File: config.mk
export PLATFORM = asap7
export DESIGN_NAME = bullet_damage_engine
export DESIGN_NICKNAME = d
export VERILOG_FILES = /design/src/rtl/bullet_pkg.sv /design/src/rtl/aabb_overlap.sv /design/src/rtl/bullet_damage_engine.sv
export SDC_FILE = /design/constraint.sdc
export NUM_CORES = 1
export LEC_CHECK = 0
export BUFFER_PORTS_ARGS = -buffer_cell BUFx4_ASAP7_75t_R
export CAP_MARGIN = 20
export CORE_MARGIN = 0.75
export CORE_UTILIZATION = 37
export CORNER = BC
export CTS_CLUSTER_SIZE = 14
export DETAILED_ROUTE_END_ITERATION = 8
export PLACE_DENSITY_LB_ADDON = 0.12
export SETUP_SLACK_MARGIN = 20.0
export SLEW_MARGIN = 20
export SYNTH_ARGS = -nofsm -noshare
export SYNTH_HDL_FRONTEND = slang
export SYNTH_SLANG_ARGS = --single-unit
export TNS_END_PERCENT = 1
File: constraint.sdc
# times in ps, capacitances in fF
create_clock -name clk -period 1480 [get_ports clk]
set_clock_uncertainty 10 [all_clocks]
set_input_delay 148 -clock clk [delete_from_list [all_inputs] [get_ports clk]]
set_output_delay 148 -clock clk [all_outputs]
set_load 5 [all_outputs]
File: src/rtl/bullet_pkg.sv
// Shared types and constants for the bullet damage engine: colour codes,
// coordinate widths, FSM state encoding and a saturating 8-bit adder.
package bullet_pkg;

    localparam int POS_W   = 16;
    localparam int COORD_W = 8;
    localparam int SIZE_W  = 8;
    localparam int COL_W   = 3;

    localparam logic [COL_W-1:0] COL_WHITE  = 3'd0;
    localparam logic [COL_W-1:0] COL_BLUE   = 3'd1;
    localparam logic [COL_W-1:0] COL_ORANGE = 3'd2;
    localparam logic [COL_W-1:0] COL_GREEN  = 3'd3;

    typedef enum logic [1:0] {
        ST_IDLE  = 2'd0,
        ST_SCAN  = 2'd1,
        ST_APPLY = 2'd2
    } state_t;

    function automatic logic [7:0] sat_add8(input logic [7:0] a, input logic [7:0] b);
        logic [8:0] sum;
        sum = {1'b0, a} + {1'b0, b};
        return sum[8] ? 8'hFF : sum[7:0];
    endfunction

endpackage

File: src/rtl/aabb_overlap.sv
// Combinational axis-aligned square overlap test; edges that merely touch
// do not count as a hit.
module aabb_overlap
    import bullet_pkg::*;
(
    input  logic [COORD_W-1:0] i_ax,
    input  logic [COORD_W-1:0] i_ay,
    input  logic [SIZE_W-1:0]  i_asize,
    input  logic [COORD_W-1:0] i_bx,
    input  logic [COORD_W-1:0] i_by,
    input  logic [SIZE_W-1:0]  i_bsize,
    output logic               o_hit
);

    // One extra bit so far edges near 255 do not wrap.
    logic [COORD_W:0] w_ax_end, w_ay_end, w_bx_end, w_by_end;

    assign w_ax_end = {1'b0, i_ax} + {1'b0, i_asize};
    assign w_ay_end = {1'b0, i_ay} + {1'b0, i_asize};
    assign w_bx_end = {1'b0, i_bx} + {1'b0, i_bsize};
    assign w_by_end = {1'b0, i_by} + {1'b0, i_bsize};

    assign o_hit = ({1'b0, i_ax} < w_bx_end) && ({1'b0, i_bx} < w_ax_end) &&
                   ({1'b0, i_ay} < w_by_end) && ({1'b0, i_by} < w_ay_end);

endmodule

File: src/rtl/bullet_damage_engine.sv
// Scans N bullet channels one per cycle, accumulates damage/heal and applies
// the net result to player HP. Optional hit statistics under DAMAGE_STATS_EN.
module bullet_damage_engine
    import bullet_pkg::*;
#(
    parameter int N_BULLET      = 4,
    parameter int DAMAGE        = 5,
    parameter int HEAL          = 3,
    parameter int MAX_HP        = 20,
    parameter int INVULN_CYCLES = 8
) (
    input  logic                      clk,
    input  logic                      rst_n,
    input  logic                      start,
    input  logic                      is_move,
    input  logic                      load_hp,
    input  logic [7:0]                hp_init,
    input  logic [POS_W-1:0]          player_pos,
    input  logic [SIZE_W-1:0]         player_size,
    input  logic [POS_W*N_BULLET-1:0] bullet_pos,
    input  logic [SIZE_W*N_BULLET-1:0] bullet_size,
    input  logic [COL_W*N_BULLET-1:0] bullet_color,
    input  logic [N_BULLET-1:0]       bullet_render,
`ifdef DAMAGE_STATS_EN
    input  logic                      clr_stats,
    output logic [15:0]               hit_count,
`endif
    output logic [7:0]                hp,
    output logic                      is_dead,
    output logic                      busy,
    output logic                      done,
    output logic                      invuln,
    output logic [N_BULLET-1:0]       hit_mask,
    output logic [7:0]                dmg_total,
    output logic [7:0]                heal_total
);

    localparam int IDX_W = 4;
    localparam logic [IDX_W-1:0] LP_LAST_IDX = IDX_W'(N_BULLET - 1);
    localparam logic [7:0]  LP_MAX_HP = 8'(MAX_HP);
    localparam logic [7:0]  LP_DAMAGE = 8'(DAMAGE);
    localparam logic [7:0]  LP_HEAL   = 8'(HEAL);
    localparam logic [15:0] LP_INVULN = 16'(INVULN_CYCLES);

    state_t                r_state, w_state_next;
    logic [IDX_W-1:0]      r_idx;
    logic [7:0]            r_hp, r_dmg_acc, r_heal_acc, r_dmg_total, r_heal_total;
    logic [N_BULLET-1:0]   r_hit_work, r_hit_mask;
    logic                  r_move, r_done;
    logic [15:0]           r_inv_cnt;

    logic [COORD_W-1:0]    w_bx [N_BULLET];
    logic [COORD_W-1:0]    w_by [N_BULLET];
    logic [SIZE_W-1:0]     w_bsize [N_BULLET];
    logic [COL_W-1:0]      w_bcol [N_BULLET];

    logic [COORD_W-1:0]    w_sel_x, w_sel_y;
    logic [SIZE_W-1:0]     w_sel_size;
    logic [COL_W-1:0]      w_sel_col;
    logic                  w_sel_render;
    logic [N_BULLET-1:0]   w_sel_onehot;
    logic                  w_overlap, w_hit, w_dmg_hit, w_heal_hit;
    logic                  w_invuln, w_start_ok, w_load_ok;
    logic [7:0]            w_load_val, w_dmg_apply, w_hp_apply;
    logic signed [9:0]     w_hp_sum;

    for (genvar gi = 0; gi < N_BULLET; gi++) begin : g_unpack
        assign w_bx[gi]    = bullet_pos[POS_W*gi+8 +: 8];
        assign w_by[gi]    = bullet_pos[POS_W*gi +: 8];
        assign w_bsize[gi] = bullet_size[SIZE_W*gi +: SIZE_W];
        assign w_bcol[gi]  = bullet_color[COL_W*gi +: COL_W];
    end

    always_comb begin
        w_sel_x      = '0;
        w_sel_y      = '0;
        w_sel_size   = '0;
        w_sel_col    = '0;
        w_sel_render = 1'b0;
        w_sel_onehot = '0;
        for (int k = 0; k < N_BULLET; k++) begin
            if (r_idx == IDX_W'(k)) begin
                w_sel_x         = w_bx[k];
                w_sel_y         = w_by[k];
                w_sel_size      = w_bsize[k];
                w_sel_col       = w_bcol[k];
                w_sel_render    = bullet_render[k];
                w_sel_onehot[k] = 1'b1;
            end
        end
    end

    aabb_overlap u_aabb (
        .i_ax    (player_pos[15:8]),
        .i_ay    (player_pos[7:0]),
        .i_asize (player_size),
        .i_bx    (w_sel_x),
        .i_by    (w_sel_y),
        .i_bsize (w_sel_size),
        .o_hit   (w_overlap)
    );

    assign w_hit = w_sel_render & w_overlap;

    always_comb begin
        w_dmg_hit  = 1'b0;
        w_heal_hit = 1'b0;
        case (w_sel_col)
            COL_WHITE:  w_dmg_hit  = w_hit;
            COL_BLUE:   w_dmg_hit  = w_hit & r_move;
            COL_ORANGE: w_dmg_hit  = w_hit & ~r_move;
            COL_GREEN:  w_heal_hit = w_hit;
            default:    ;
        endcase
    end

    assign w_invuln   = (r_inv_cnt != 16'd0);
    assign w_load_ok  = (r_state == ST_IDLE) && load_hp;
    assign w_start_ok = (r_state == ST_IDLE) && start && !load_hp && (r_hp != 8'd0);
    assign w_load_val = (hp_init > LP_MAX_HP) ? LP_MAX_HP : hp_init;
    assign w_dmg_apply = w_invuln ? 8'd0 : r_dmg_acc;

    assign w_hp_sum = $signed({2'b00, r_hp}) - $signed({2'b00, w_dmg_apply})
                    + $signed({2'b00, r_heal_acc});

    always_comb begin
        if (w_hp_sum < 10'sd0)
            w_hp_apply = 8'd0;
        else if (w_hp_sum > $signed({2'b00, LP_MAX_HP}))
            w_hp_apply = LP_MAX_HP;
        else
            w_hp_apply = w_hp_sum[7:0];
    end

    always_ff @(posedge clk or negedge rst_n) begin
        if (!rst_n)
            r_state <= ST_IDLE;
        else
            r_state <= w_state_next;
    end

    always_comb begin
        w_state_next = r_state;
        case (r_state)
            ST_IDLE:  if (w_start_ok) w_state_next = ST_SCAN;
            ST_SCAN:  if (r_idx == LP_LAST_IDX) w_state_next = ST_APPLY;
            ST_APPLY: w_state_next = ST_IDLE;
            default:  w_state_next = ST_IDLE;
        endcase
    end

    always_ff @(posedge clk or negedge rst_n) begin
        if (!rst_n) begin
            r_idx        <= '0;
            r_hp         <= LP_MAX_HP;
            r_dmg_acc    <= '0;
            r_heal_acc   <= '0;
            r_dmg_total  <= '0;
            r_heal_total <= '0;
            r_hit_work   <= '0;
            r_hit_mask   <= '0;
            r_move       <= 1'b0;
            r_done       <= 1'b0;
            r_inv_cnt    <= '0;
        end else begin
            r_done <= 1'b0;
            if (w_invuln)
                r_inv_cnt <= r_inv_cnt - 16'd1;
            case (r_state)
                ST_IDLE: begin
                    if (w_load_ok) begin
                        r_hp <= w_load_val;
                    end else if (w_start_ok) begin
                        r_idx      <= '0;
                        r_dmg_acc  <= '0;
                        r_heal_acc <= '0;
                        r_hit_work <= '0;
                        r_move     <= is_move;
                    end
                end
                ST_SCAN: begin
                    if (w_dmg_hit)
                        r_dmg_acc <= sat_add8(r_dmg_acc, LP_DAMAGE);
                    if (w_heal_hit)
                        r_heal_acc <= sat_add8(r_heal_acc, LP_HEAL);
                    if (w_hit)
                        r_hit_work <= r_hit_work | w_sel_onehot;
                    r_idx <= r_idx + IDX_W'(1);
                end
                ST_APPLY: begin
                    r_hp         <= w_hp_apply;
                    r_hit_mask   <= r_hit_work;
                    r_dmg_total  <= w_dmg_apply;
                    r_heal_total <= r_heal_acc;
                    r_done       <= 1'b1;
                    // Fresh damage restarts the window, overriding the decrement.
                    if (w_dmg_apply != 8'd0 && INVULN_CYCLES > 0)
                        r_inv_cnt <= LP_INVULN;
                end
                default: ;
            endcase
        end
    end

`ifdef DAMAGE_STATS_EN
    logic [4:0]  r_dmg_hits;
    logic [15:0] r_hit_count;
    logic [16:0] w_count_sum;

    assign w_count_sum = {1'b0, r_hit_count} + 17'(r_dmg_hits);

    always_ff @(posedge clk or negedge rst_n) begin
        if (!rst_n) begin
            r_dmg_hits  <= '0;
            r_hit_count <= '0;
        end else begin
            if (w_start_ok)
                r_dmg_hits <= '0;
            else if (r_state == ST_SCAN && w_dmg_hit)
                r_dmg_hits <= r_dmg_hits + 5'd1;
            if (clr_stats)
                r_hit_count <= '0;
            else if (r_state == ST_APPLY && !w_invuln)
                r_hit_count <= w_count_sum[16] ? 16'hFFFF : w_count_sum[15:0];
        end
    end

    assign hit_count = r_hit_count;
`endif

    assign hp         = r_hp;
    assign is_dead    = (r_hp == 8'd0);
    assign busy       = (r_state != ST_IDLE);
    assign done       = r_done;
    assign invuln     = w_invuln;
    assign hit_mask   = r_hit_mask;
    assign dmg_total  = r_dmg_total;
    assign heal_total = r_heal_total;

endmodule

Word-level counts from Yosys, hierarchy flattened
Index checks and enable logic that the tools add are counted.

Output and inout bits: 32. Bits of input ports: 149. Word-level logic and storage cells: 127. Register bits: 72.

Order comparisons: 7. Multiplexer cells: 52. Reductions and logical operators: 25. Bitwise gates (word level): 6. Add/subtract/negate cells: 10. Equal/unequal tests: 15.

Operators by type and width (count): 8-bit 2-to-1 mux (23); 16-bit 2-to-1 mux (3); 8-bit case mux with 2 select lines (3); 8-bit by 8-bit adder with 9-bit output (4); 8-bit by 9-bit < comparator with 1-bit output (4); 4-bit case mux with 2 select lines (2); 16-bit nonzero test (1); 8-bit nonzero test (2); 16-bit by 1-bit subtractor with 16-bit output, second input constant (1); 2-bit inequality test, second input constant (7); 3-bit 2-to-1 mux (4); 4-bit 2-to-1 mux (3); 4-bit AND reduction (3); 9-bit by 9-bit adder with 10-bit output (1); 10-bit by 6-bit greater-than comparator with 1-bit output, second input constant (1); 10-bit by 1-bit < comparator with 1-bit output, second input constant (1); 1-bit 2-to-1 mux (10); 8-bit by 2-bit adder with 9-bit output, second input constant (1); 8-bit by 3-bit adder with 9-bit output, second input constant (1); 8-bit by 8-bit subtractor with 9-bit output (1); 4-bit by 2-bit equality test with 1-bit output, second input constant (2); 8-bit by 5-bit greater-than comparator with 1-bit output, second input constant (1); 8-bit logical NOT (1); 1-bit logical AND (7); 19 further kinds (28).

Logic depth before layout (Yosys ltp)
Gate-level depths: netlist of the first run.

Depth in word-level cells: 15. Gate-level depth with buffers: 23. Depth with buffers taken out: 22.

By module
A second synthesis of the first run with hierarchy kept.

Cell total of the unflattened synthesis: 820. Area total of the unflattened synthesis: 106.142 um^2.

Modules (own cells, without submodules): bullet_damage_engine (cells each 525, seq. area each 26.157 um^2, instances 1, area each 71.996 um^2); aabb_overlap (cells each 295, seq. area each 0.000 um^2, instances 1, area each 34.146 um^2).

Least setup slack after synthesis of the first run
Ideal clock, no wire load.

Path kind: in2reg. Start: in player_size[0]. End: reg r_dmg_acc[1]. Data arrival time: 542.2 ps. Path slack: 912.9 ps. Library setup time: 15.0 ps. Stages: 23. Data required time: 1455.0 ps. Path buffers: 1. Cells stage by stage: AND2x2 FAx1 INVx1 MAJx2 MAJx2 INVx1 FAx1 INVx1 FAx1 INVx1 FAx1 XNOR2x2 XNOR2x2 OA22x2 OA211x2 AO221x1 NAND3x1 OR4x1 AO211x2 OA31x2 BUFx12f NOR2x2 AOI21x1.

Word-level cells in the longest chain between the ends: 10. Elaborated cells between the ends (all ways): 13. Those cells by class: add/sub: 2; order compare: 2; eq/ne: 1; mux: 1; bitwise: 3; reduce/logical: 4.

RTL lines: start: declaration (line bullet_damage_engine.sv:19) `input logic [SIZE_W-1:0] player_size,`; 8-bit by 8-bit adder with 9-bit output (line aabb_overlap.sv:18) `assign w_ax_end = {1'b0, i_ax} + {1'b0, i_asize};`; 8-bit by 9-bit < comparator with 1-bit output (line aabb_overlap.sv:23) `assign o_hit = ({1'b0, i_ax} < w_bx_end) && ({1'b0, i_bx} < w_ax_end) &&`; 1-bit logical AND (2 in series) (line aabb_overlap.sv:23); 1-bit logical AND * (line aabb_overlap.sv:24) `({1'b0, i_ay} < w_by_end) && ({1'b0, i_by} < w_ay_end);`; 1-bit AND * (line bullet_damage_engine.sv:103) `assign w_hit = w_sel_render & w_overlap;`; 1-bit AND (on tied branches) (line bullet_damage_engine.sv:111, bullet_damage_engine.sv:110); 1-bit case mux with 3 select lines * (line bullet_damage_engine.sv:108) `case (w_sel_col)`; 2-bit inequality test (no source line) *; 4-bit AND reduction (no source line) *; end signal: assignment (line bullet_damage_engine.sv:183) `r_dmg_acc <= sat_add8(r_dmg_acc, LP_DAMAGE);`; end: declaration (line bullet_damage_engine.sv:47) `logic [7:0] r_hp, r_dmg_acc, r_heal_acc, r_dmg_total, r_heal_total;`.

Every way passes the cells marked *; elsewhere a longest branch is shown, timed or not. A chain may end at the register's enable or synchronous reset.

Final worst setup path of the first run
Start: reg r_idx[1]. End: reg r_dmg_acc[2].

Word-level cells in the longest chain between the ends: 15. Elaborated cells between the ends (all ways): 42. Those cells by class: add/sub: 2; order compare: 4; eq/ne: 6; mux: 21; bitwise: 3; reduce/logical: 6.

RTL lines: start: declaration (line bullet_damage_engine.sv:46) `logic [IDX_W-1:0] r_idx;`; start signal: assignment (line bullet_damage_engine.sv:188) `r_idx <= r_idx + IDX_W'(1);`; 4-bit logical NOT (line bullet_damage_engine.sv:82) `if (r_idx == IDX_W'(k)) begin`; 8-bit 2-to-1 mux (4 in series) (line bullet_damage_engine.sv:82); 8-bit by 8-bit adder with 9-bit output (line aabb_overlap.sv:20) `assign w_bx_end = {1'b0, i_bx} + {1'b0, i_bsize};`; 8-bit by 9-bit < comparator with 1-bit output (line aabb_overlap.sv:23); 1-bit logical AND (2 in series) (line aabb_overlap.sv:23); 1-bit logical AND (line aabb_overlap.sv:24); 1-bit AND (line bullet_damage_engine.sv:103); 1-bit AND (on tied branches) (line bullet_damage_engine.sv:111, bullet_damage_engine.sv:110); 1-bit case mux with 3 select lines * (line bullet_damage_engine.sv:108); 2-bit inequality test (no source line) *; 4-bit AND reduction (no source line) *.

Marks and branches as above.

==> results_dict.tcl, run 1 <==
set metrics [dict create \
    status "finished clean" \
    vias 8094 \
    placeableCoreArea_sq_um 275 \
    drt-m2-wl_microns 960 \
    finalInstanceArea_sq_um 126 \
    power_leakage_nw 73.3 \
    rsz0062_at_grt "false" \
    syn-instance-count 798 \
    fmax_ghz 1.39 \
    ys_warn_count 1 \
    peakVddDrop_mv 2.93 \
    cts_resized 0 \
    clk_path_buf_depth 2 \
    ys_ff_latch 69 \
    start_util_pct 37.5 \
    finalCriticalPeriod_ps 717 \
    drc_errors 0 \
    rows 61 \
    dp_slack_ps 779 \
    arrival_ps 740 \
    finalNonFillerCells 1139 \
    area_delta_synth_final_pct 21.8 \
    synth_xor_area_share_pct 8.44 \
    die_height_microns 18.2 \
    finalSetupViolations 0 \
    finalCritPeriodShare_pct 48.5 \
    slowest_delay_ps 112 \
    pwr-share-seq_pct 17.5 \
    routed_wl_mm 2.56 \
    die_area_sq_um 331 \
    die_w_microns 18.2 \
    wl_per_cell_microns 2.25 \
    hold_buffers 0 \
    clkPwrFrac_pct 6.6 \
    cp-end-kind "flip-flop" \
    routabilityCongestion 0.575 \
    netSwitchingPower_uw 370 \
    nNetsFinal 1179 \
    ys_seq_area_share_pct 25.4 \
    postRouteAntennaNets 0 \
    synth_comb_area_leader "compound AO/OA/AOI/OAI gates" \
    ys_types 50 \
    nFillCells 1489 \
    grt_start_max_net_pins 70 \
    via_per_inst 7.11 \
    dp_cells 1123 \
    cts_root_buf "BUFx4" \
    yosys_most_used_dff "DFFASRHQNx1" \
    cts_sinks 69 \
    slew_violations 0 \
    synth_compound_area_share_pct 29.9 \
    setup_slack_ps 763 \
    post_dp_cell_area_sq_um 124 \
    cts_setup_buffers 0 \
    hp-class "reg2reg" \
    setup_tns_ps 0 \
    routed-wl-m4_microns 247 \
    cpLargestDelayFamily "simple AND/OR/NAND/NOR gates" \
    finalHoldViolCount 0 \
    synth_area_sq_um 103 \
    drt_iter0_markers 168 \
    critPathRequiredTime_ps 1503 \
    yosys.area_share.simple_pct 21.4 \
    path_clk_slew_ps 19 \
    internal-power_uw 456 \
    synth_fa_ha_area_share_pct 6.62 \
    dp_hpwl_mm 2.09 \
    synth_async_sr_flop_share_pct 100 \
    port_buffers 177 \
    path_cells "INVx2 > AND4x1 > AOI221x1 > OR2x2 > FAx1 > NAND2x1 > AO21x1 > AO221x1 > AND5x1 > MAJx2 > MAJx2 > AO21x1 > AO221x1 > AND4x2 > OA31x2 > AO21x1 > OA21x2" \
    numCtsBuffers 9 \
    p_sw_share_pct 44.8 \
    layout-drive-gt1-share_pct 45.1 \
    slew_headroom_pct 27.7 \
    grt_pass1_wl_mm 3.95 \
    io-pin-count 181 \
    cap_viol_max_count 0 \
    comb_power_share_pct 75.9 \
    grt_pass1_vias 7663 \
    htreeDepth 3 \
    power_density_nw_per_um2 6570 \
    grtUsageTotal_pct 9.49 \
    wl_m3_mm 1.30 \
    n_antenna_cell 0 \
    grt_overflow 0 \
    cp-start-kind "flip-flop" \
    path_class "reg2reg" \
    worst-path-buf-inv 1 \
    crit_path_frequent_cell "AO21x1" \
    drtPass1Iterations 4 \
    tightest_slew_ps 231 \
    clk_latency_ps 48 \
    crit_fanout 34 \
    critPathSlowestCell "AND4x1" \
    cts_tree "built" \
    syn_avg_cell_area_sq_um 0.129 \
]
[per-layer routing]
layer,track usage (%),share of wire [%],vias to the layer above
M1,-,-,3115
M2,20.2,37,4507
M3,20.3,51,395
M4,4.02,9.6,77
M5,1.56,2.3,0
M6,0,0,0
M7,0,0,-
[worst register-to-register path, stage delays in order, from the launching register on]
cell and delay, ps:
DFFASRHQNx1 97, INVx2 71, AND4x1 113, AOI221x1 74, OR2x2 29, FAx1 48
NAND2x1 22, AO21x1 15, AO221x1 18, AND5x1 29, MAJx2 21, MAJx2 17
AO21x1 12, AO221x1 18, AND4x2 30, OA31x2 43, AO21x1 21, OA21x2 16
[cells in the final DEF (no fill, tap or decap), types with 14 or more instances in the layout]
cell type / Yosys / layout
AND2x2: 64 / 64
AND3x1: 28 / 28
AO21x1: 67 / 67
AO221x1: 16 / 16
AOI21x1: 16 / 16
AOI221x1: 17 / 17
BUFx4: 0 / 186
DFFASRHQNx1: 69 / 69
FAx1: 18 / 18
INVx1: 97 / 97
MAJx2: 24 / 24
NAND2x1: 34 / 34
NOR2x1: 14 / 14
OA21x2: 56 / 56
OAI21x1: 17 / 17
OR2x2: 30 / 30
OR3x1: 31 / 31
TIEHIx1: 1 / 69
XNOR2x2: 43 / 43
[per-stage QoR]
stage | utilization [%] | power (mW) | hold slack, ps
2_1_floorplan | - | 0.697 | 28.4
3_3_place_gp | 45.0 | 0.773 | 30.0
3_5_place_dp | 45.0 | 0.774 | 30.1
4_1_cts | 45.7 | 0.829 | 30.2
5_1_grt | 45.7 | 0.859 | 31.3
6_report | 45.7 | 0.825 | 30.0
[final cells by class]
cell class	instances	area [sq um]	share of cell area, %
Clock inverter	4	0.335	0.267
Sequential cell	69	26.2	20.8
Tie cell	72	3.15	2.51
Inverter	100	4.42	3.52
Clock buffer	12	1.50	1.20
Tap cell	122	3.56	2.83
Timing Repair Buffer	177	18.1	14.4
Multi-Input combinational cell	583	68.4	54.5
[cell usage after synthesis, types with 2 or more instances]
master | instances | area (sq um)
BUFx3 | 8 | 0.700
BUFx2 | 29 | 2.11
AOI22x1 | 6 | 0.875
OA22x2 | 5 | 0.729
OR3x1 | 31 | 2.71
OAI21x1 | 17 | 1.98
NOR2x1 | 14 | 1.22
AOI21x1 | 16 | 1.87
OR4x1 | 5 | 0.510
AOI211x1 | 4 | 0.700
AND5x1 | 8 | 0.933
AOI221x1 | 17 | 3.47
XNOR2x1 | 3 | 0.525
BUFx4f | 2 | 0.233
XOR2x2 | 8 | 1.28
INVx1 | 97 | 4.24
OA211x2 | 7 | 0.816
AO22x1 | 5 | 0.656
OA31x2 | 6 | 1.31
BUFx6f | 3 | 0.437
OAI22x1 | 10 | 1.46
AO222x2 | 9 | 1.57
BUFx12f | 2 | 0.525
AO221x1 | 16 | 2.33
AND4x1 | 11 | 1.12
AO32x1 | 2 | 0.233
AND2x2 | 64 | 5.60
OR2x2 | 30 | 2.62
AO211x2 | 2 | 0.467
FAx1 | 18 | 3.67
AND3x1 | 28 | 2.45
NOR3x1 | 3 | 0.481
AO21x1 | 67 | 5.86
OA21x2 | 56 | 5.72
INVx2 | 3 | 0.175
XNOR2x2 | 43 | 6.90
DFFASRHQNx1 | 69 | 26.2
MAJx2 | 24 | 3.15
OA221x2 | 2 | 0.467
NAND2x1 | 34 | 2.97
NAND3x1 | 5 | 0.802
[final timing paths]
| path | from | end | slack, ps | cells after the start |
|---|---|---|---|---|
| max in group asynchronous | rst_n | hp[2]$_DFFE_PN1P_ | 1302 | 1 |
| max reg2reg | r_idx[1]$_DFFE_PN0P_ | r_dmg_acc[2]$_DFFE_PN0P_ | 763 | 17 |
| max | r_idx[1]$_DFFE_PN0P_ | r_dmg_acc[2]$_DFFE_PN0P_ | 763 | 17 |
| min in group asynchronous | rst_n | done$_DFF_PN0_ | 106 | 1 |
| min | r_inv_cnt[14]$_DFF_PN0_ | r_inv_cnt[14]$_DFF_PN0_ | 30 | 1 |
| min reg2reg | r_inv_cnt[14]$_DFF_PN0_ | r_inv_cnt[14]$_DFF_PN0_ | 30 | 1 |
[cells by family after synthesis]
logic type / after synthesis
buffers and inverters: 144
adders and majority gates: 42
and+or+nand+nor: 238
DFF: 69
xor gates and xnor gates: 54
AOI/OAI and AO/OA: 249
other: 2
[power groups by stage]
stage | clock (mW) | sequential (mW) | combinational [mW]
3_5_place_dp | 0 | 0.147 | 0.628
3_3_place_gp | 0 | 0.147 | 0.626
6_report | 0.0542 | 0.145 | 0.626
4_1_cts | 0.0549 | 0.145 | 0.629
5_1_grt | 0.0570 | 0.148 | 0.654
2_1_floorplan | 0 | 0.128 | 0.569
[flip-flops by register name, indices dropped and copies added (netlist names)]
signal      flops
r_state         2
r_heal_acc      8
heal_total      8
r_move          1
r_hit_work      4
r_dmg_acc       8
hp              5
dmg_total       8
hit_mask        4
r_inv_cnt      16
r_idx           4
done            1
No activity file was read; power rests on OpenSTA's default activity.
==> run 2, diff against run 1 <==
==> constraint.sdc (replaced) <==
# times in ps, capacitances in fF
create_clock -name clk -period 680 [get_ports clk]
set_clock_uncertainty 10 [all_clocks]
set_input_delay 68 -clock clk [delete_from_list [all_inputs] [get_ports clk]]
set_output_delay 68 -clock clk [all_outputs]
set_load 5 [all_outputs]
==> run 2 against run 1 <==
Net effect:
- die area stayed put
- maximum frequency is 23% higher
- utilization is 0.13 points higher
- combinational power grew 120%
- wire length shrank 2.7%
- cell count is 0.35% higher
- final area rose by 0.29%
- count of clock-buffer cells in the layout unchanged
- critical endpoint unchanged
==> results_dict.tcl, run 2 (synthesis results as in run 1) <==
set metrics [dict create \
    status "finished clean" \
    fmax_ghz 1.71 \
    routed-wl-m4_microns 227 \
    dp_hpwl_mm 2.07 \
    hp-class "in2async" \
    hold_buffers 0 \
    nNetsFinal 1183 \
    cap_viol_max_count 0 \
    cp-end-kind "flip-flop" \
    holdWs_ps 25.3 \
    die_area_sq_um 331 \
    setup_tns_ps 0 \
    vias 7977 \
    placeableCoreArea_sq_um 275 \
    drc_errors 0 \
    postRouteAntennaNets 0 \
    multi_input_area_sq_um 68.4 \
    finalSetupViolations 0 \
    drt_iter0_markers 145 \
    tightest_slew_ps 169 \
    grtUsageTotal_pct 9.27 \
    critPathSlowestCell "AND4x1" \
    grt_start_max_net_pins 70 \
    rows 61 \
    layout-drive-gt1-share_pct 45.3 \
    rsz0062_at_grt "false" \
    n_antenna_cell 0 \
    slowest_delay_ps 76 \
    cp-start-kind "flip-flop" \
    die_w_microns 18.2 \
    mostFrequentLayoutCell "BUFx4" \
    die_height_microns 18.2 \
    grt_pass1_wl_mm 3.87 \
    crit_path_frequent_cell "AO21x1" \
    power_leakage_nw 73.6 \
    io-pin-count 181 \
    drtPass1Iterations 4 \
    drt-m2-wl_microns 955 \
    r2r_end "r_dmg_acc[2]$_DFFE_PN0P_" \
    via_per_inst 6.98 \
    clk_latency_ps 49 \
    nFillCells 1489 \
    power_density_nw_per_um2 14300 \
    ff2ff_setup_slack_ps 96 \
    slew_headroom_pct 47.3 \
    grt_pass1_vias 7566 \
    finalHoldViolCount 0 \
    regMostFlops "r_inv_cnt" \
    path_cells "INVx2 > AND4x1 > AOI221x1 > OR2x2 > FAx1 > NAND2x1 > AO21x1 > AO221x1 > AND5x1 > MAJx2 > MAJx2 > AO21x1 > AO221x1 > AND4x2 > OA31x2 > AO21x1 > OA21x2" \
    final_cell_mix "BUFx4, INVx1, DFFASRHQNx1, TIEHIx1, AO21x1" \
    setup_slack_ps 96.3 \
    finalCritPeriodShare_pct 85.8 \
    seqCellArea_sq_um 26.2 \
    wl_m3_mm 1.25 \
    dp_cells 1127 \
    finalCriticalPeriod_ps 584 \
    area_delta_synth_final_pct 22.2 \
    wl_per_cell_microns 2.18 \
    r2r_start "r_idx[1]$_DFFE_PN0P_" \
    routabilityCongestion 0.574 \
    cts_tree "built" \
    start_util_pct 37.5 \
    dp_slack_ps 102 \
    arrival_ps 609 \
    cts_resized 0 \
    peakVddDrop_mv 6.02 \
    critPathRequiredTime_ps 705 \
    cts_sinks 69 \
    grt_overflow 0 \
    cts_setup_buffers 0 \
    numCtsBuffers 9 \
    cts_root_buf "BUFx4" \
    largest_reg_flops 16 \
    htreeDepth 3 \
    r2r.worst_path.cells 17 \
    port_buffers 177 \
    crit_fanout 26 \
    path_class "reg2reg" \
    clk_path_buf_depth 2 \
    slew_violations 0 \
    finalNonFillerCells 1143 \
    routed_wl_mm 2.49 \
    path_clk_slew_ps 18 \
]
-- run 2: layout make-up --
| class | instances | share of cell area, % |
|---|---|---|
| clock buffers | 12 | 1.19 |
| clock inverters | 4 | 0.278 |
| inverters | 100 | 3.51 |
| multi-input cells | 583 | 54.3 |
| flip-flops and latches | 69 | 20.8 |
| well taps | 122 | 2.82 |
| tie cells | 72 | 2.50 |
| repair buffers | 181 | 14.6 |
-- run 2: how the worst max path moves through the flow --
| stage | from | endpoint | slack, ps | depth (start not counted) |
|---|---|---|---|---|
| finish | r_idx[1]$_DFFE_PN0P_ | r_dmg_acc[2]$_DFFE_PN0P_ | 96 | 17 |
| floorplan | r_inv_cnt[6]$_DFF_PN0_ | hp[1]$_DFFE_PN0P_ | 151 | 21 |
| detailed placement | r_idx[1]$_DFFE_PN0P_ | r_dmg_acc[2]$_DFFE_PN0P_ | 102 | 17 |
| CTS | r_idx[1]$_DFFE_PN0P_ | r_dmg_acc[2]$_DFFE_PN0P_ | 99 | 17 |
| global route | r_idx[1]$_DFFE_PN0P_ | r_dmg_acc[2]$_DFFE_PN0P_ | 81 | 17 |
| global placement | r_idx[1]$_DFFE_PN0P_ | r_dmg_acc[2]$_DFFE_PN0P_ | 108 | 17 |
-- run 2: per-layer routing --
metal	GRT usage (%)	part of all wire, %
M2	19.8	38
M3	19.5	50
M4	3.91	9.1
M5	1.90	2.5
M6	0	0
M7	0	0
-- run 2: per-stage QoR --
step           util [%]  total power, mW  cell area [sq um]
6_report           45.8             1.80                126
5_1_grt            45.8             1.87                126
4_1_cts            45.8             1.80                126
3_5_place_dp       45.2             1.68                124
3_3_place_gp       45.2             1.68                124
2_1_floorplan         -             1.52                106
-- run 2: critical path, delay by kind of cell (launching register included) --
family | cells | cell delay [ps]
DFF | 1 | 55
adders and majority gates | 3 | 88
AOI/OAI and AO/OA | 8 | 185
buffers and inverters | 1 | 37
and+or+nand+nor | 5 | 184
-- run 2: where the power goes --
| group | total, mW | switching (mW) | internal, mW |
|---|---|---|---|
| clock network | 0.119 | 0.0603 | 0.0584 |
| logic | 1.37 | 0.669 | 0.700 |
| registers | 0.307 | 0.0782 | 0.229 |
==> run 3, diff against run 2 <==
--- a/config.mk
+++ b/config.mk
@@ -5,8 +5,10 @@
 export SDC_FILE = /design/constraint.sdc
 export NUM_CORES = 1
 export LEC_CHECK = 0
+export ABC_AREA = 1
 export BUFFER_PORTS_ARGS = -buffer_cell BUFx4_ASAP7_75t_R
 export CAP_MARGIN = 20
+export CORE_ASPECT_RATIO = 1.2
 export CORE_MARGIN = 0.75
 export CORE_UTILIZATION = 37
 export CORNER = BC
==> run 3 against run 2 <==
Net effect:
- largest power group unchanged
- count of clock-buffer cells in the layout up 2
- critical path type unchanged
- clock power grew 6%
- final area is 27% higher
- critical endpoint is now hp[2]$_DFFE_PN1P_
- sequential share of layout area fell by 4.4 points
==> results_dict.tcl, run 3 <==
set metrics [dict create \
    status "finished clean" \
    grtUsageTotal_pct 9.51 \
    ys_seq_area_share_pct 19.3 \
    drtPass1Iterations 4 \
    ys_ff_latch 69 \
    die_height_microns 22.5 \
    finalSetupViolations 0 \
    hp-class "in2reg" \
    hp-start "is_move" \
    nFillCells 2000 \
    cts_resized 0 \
    io-pin-count 181 \
    synth_common_cells "INVx1, NOR2x1, NAND2x1, OAI21x1, AOI21x1" \
    wl_m3_mm 1.85 \
    p_sw_share_pct 57.1 \
    routed_wl_mm 3.27 \
    finalCriticalPeriod_ps 547 \
    holdWs_ps 26.5 \
    r2r.worst_path.cells 21 \
    hold_depth 2 \
    start_util_pct 37.4 \
    yosys_most_used_dff "DFFASRHQNx1" \
    path_class "reg2reg" \
    tightest_slew_ps 215 \
    fmax_ghz 1.83 \
    nNetsFinal 1571 \
    crit_fanout 7 \
    netSwitchingPower_mw 1.35 \
    grt_pass1_wl_mm 5.10 \
    yosys-top-cells-area "DFFASRHQNx1, NOR2x1, NAND2x1" \
    synth_top_area_share_pct 19.3 \
    power_density_nw_per_um2 14800 \
    cp-start-kind "flip-flop" \
    largest_reg_flops 16 \
    drt_iter0_markers 125 \
    r2r_start "r_inv_cnt[5]$_DFF_PN0_" \
    clkPwrFrac_pct 5.3 \
    wl_per_cell_microns 2.09 \
    cts_root_buf "BUFx4" \
    internal-power_mw 1.01 \
    ys_types 42 \
    path_clk_slew_ps 17 \
    final_cell_mix "INVx1, BUFx4, NOR2x1" \
    dp_hpwl_mm 2.81 \
    postRouteAntennaNets 0 \
    routed-wl-m4_microns 198 \
    synth_async_sr_flop_share_pct 100 \
    yosysMostFrequentCell "INVx1" \
    ff2ff_setup_slack_ps 133 \
    regMostFlops "r_inv_cnt" \
    yosysTopAreaCell "DFFASRHQNx1" \
    area_delta_synth_final_pct 17.9 \
    cts_sinks 69 \
    power_leakage_nw 96.8 \
    routabilityCongestion 0.570 \
    numCtsBuffers 9 \
    rsz0062_at_grt "false" \
    ys_warn_count 1 \
    clk_path_buf_depth 2 \
    mostFrequentLayoutCell "INVx1" \
    placeableCoreArea_sq_um 363 \
    r2r_end "hp[2]$_DFFE_PN1P_" \
    cts_tree "built" \
    highest_layer "M5" \
    finalCritPeriodShare_pct 80.4 \
    cp-end-kind "flip-flop" \
    vias 10040 \
    port_buffers 177 \
    grt_start_max_net_pins 70 \
    slew_violations 0 \
    syn_avg_cell_area_sq_um 0.115 \
    slew_headroom_pct 32.8 \
    syn-instance-count 1177 \
    die_w_microns 19.0 \
    pwr-share-seq_pct 10.9 \
    drc_errors 0 \
    cap_viol_max_count 0 \
    layout-drive-gt1-share_pct 28.3 \
    die_area_sq_um 426 \
    htreeDepth 3 \
    via_per_inst 6.42 \
    n_antenna_cell 0 \
    hold_buffers 0 \
    grt_pass1_vias 9808 \
    peakVddDrop_mv 3.78 \
    comb_power_share_pct 83.8 \
    synth_area_sq_um 136 \
    finalHoldViolCount 0 \
    arrival_ps 572 \
    whs_endpoint "r_move$_DFFE_PN0P_" \
    critPathRequiredTime_ps 705 \
    rows 77 \
    grt_overflow 0 \
    cts_setup_buffers 0 \
    clk_latency_ps 48 \
    drt-m2-wl_mm 1.14 \
    setup_tns_ps 0 \
]
## run 3: cell types whose count changed after synthesis, moves of 37 or more
cell	change
NOR2x1	+158
INVx1	+107
NAND2x1	+91
OAI21x1	+62
AOI21x1	+61
NAND2x2	+38
NAND3x1	+37
## run 3: worst max path at each step
stage | to | slack (ps) | start
floorplan | hp[2]$_DFFE_PN1P_ | 173 | r_inv_cnt[5]$_DFF_PN0_
global placement | hp[2]$_DFFE_PN1P_ | 144 | r_inv_cnt[5]$_DFF_PN0_
detailed placement | hp[4]$_DFFE_PN1P_ | 139 | r_inv_cnt[5]$_DFF_PN0_
CTS | hp[2]$_DFFE_PN1P_ | 135 | r_inv_cnt[5]$_DFF_PN0_
global route | hp[2]$_DFFE_PN1P_ | 111 | r_inv_cnt[1]$_DFF_PN0_
finish | hp[2]$_DFFE_PN1P_ | 133 | r_inv_cnt[5]$_DFF_PN0_
## run 3: worst max-delay path: stages (launching register included)
cell         delay (ps)
DFFASRHQNx1          56
NAND2x1              13
OR5x1                37
NOR2x1               23
AND2x2               24
AND3x1               23
FAx1                 51
FAx1                 27
INVx1                14
FAx1                 17
INVx1                13
FAx1                 32
INVx1                27
FAx1                 69
AO21x1               25
INVx1                10
AOI21x1               8
NAND2x1              12
AOI21x1               8
NAND2x1              13
OAI21x1               9
AOI21x1               9
## run 3: cell families (layout without fill, tap and decap cells)
group / after synthesis / count (layout) / synth area share, %
xor+xnor: 66 / 66 / 7.84
simple gates: 500 / 500 / 37.4
compound gates: 271 / 271 / 22.7
other cells: 2 / 72 / 0.0646
flops: 69 / 69 / 19.3
fa+ha+maj: 22 / 22 / 3.10
buf+inv: 247 / 409 / 9.63
## run 3: final cells by class
cell class                      count  area [sq um]  share of cell area, %
Sequential cell                    69          26.2                   16.4
Clock buffer                       14          1.85                   1.16
Multi-Input combinational cell    859          96.2                   60.2
Tie cell                           72          3.15                   1.97
Inverter                          215          9.58                   6.00
Timing Repair Buffer              178          18.2                   11.4
Clock inverter                      2         0.146                 0.0913
Tap cell                          154          4.49                   2.81
## run 3: power by group through the flow
stage,clock [mW],sequential (mW),combinational (mW)
after global routing,0.133,0.261,2.08
after detailed placement,0,0.261,1.99
after global placement,0,0.261,1.99
final,0.126,0.257,1.98
after floorplan,0,0.248,1.81
after CTS,0.128,0.258,2.00
## run 3: through the flow
step | instance area, sq um | total power, mW | setup WS [ps] | util [%] | std cells
floorplan | 139 | 2.06 | 173 | - | 1247
global placement | 158 | 2.25 | 144 | 43.5 | 1547
detailed placement | 158 | 2.26 | 139 | 43.5 | 1547
CTS | 160 | 2.38 | 135 | 44.1 | 1563
global route | 160 | 2.47 | 111 | 44.1 | 1563
finish | 160 | 2.36 | 133 | 44.1 | 1563
## run 3: routing by layer
| metal | up-vias | track usage, % |
|---|---|---|
| M1 | 4070 | - |
| M2 | 5487 | 18.1 |
| M3 | 390 | 22.6 |
| M4 | 93 | 2.64 |
| M5 | 0 | 2.14 |
| M6 | 0 | 0 |
| M7 | - | 0 |
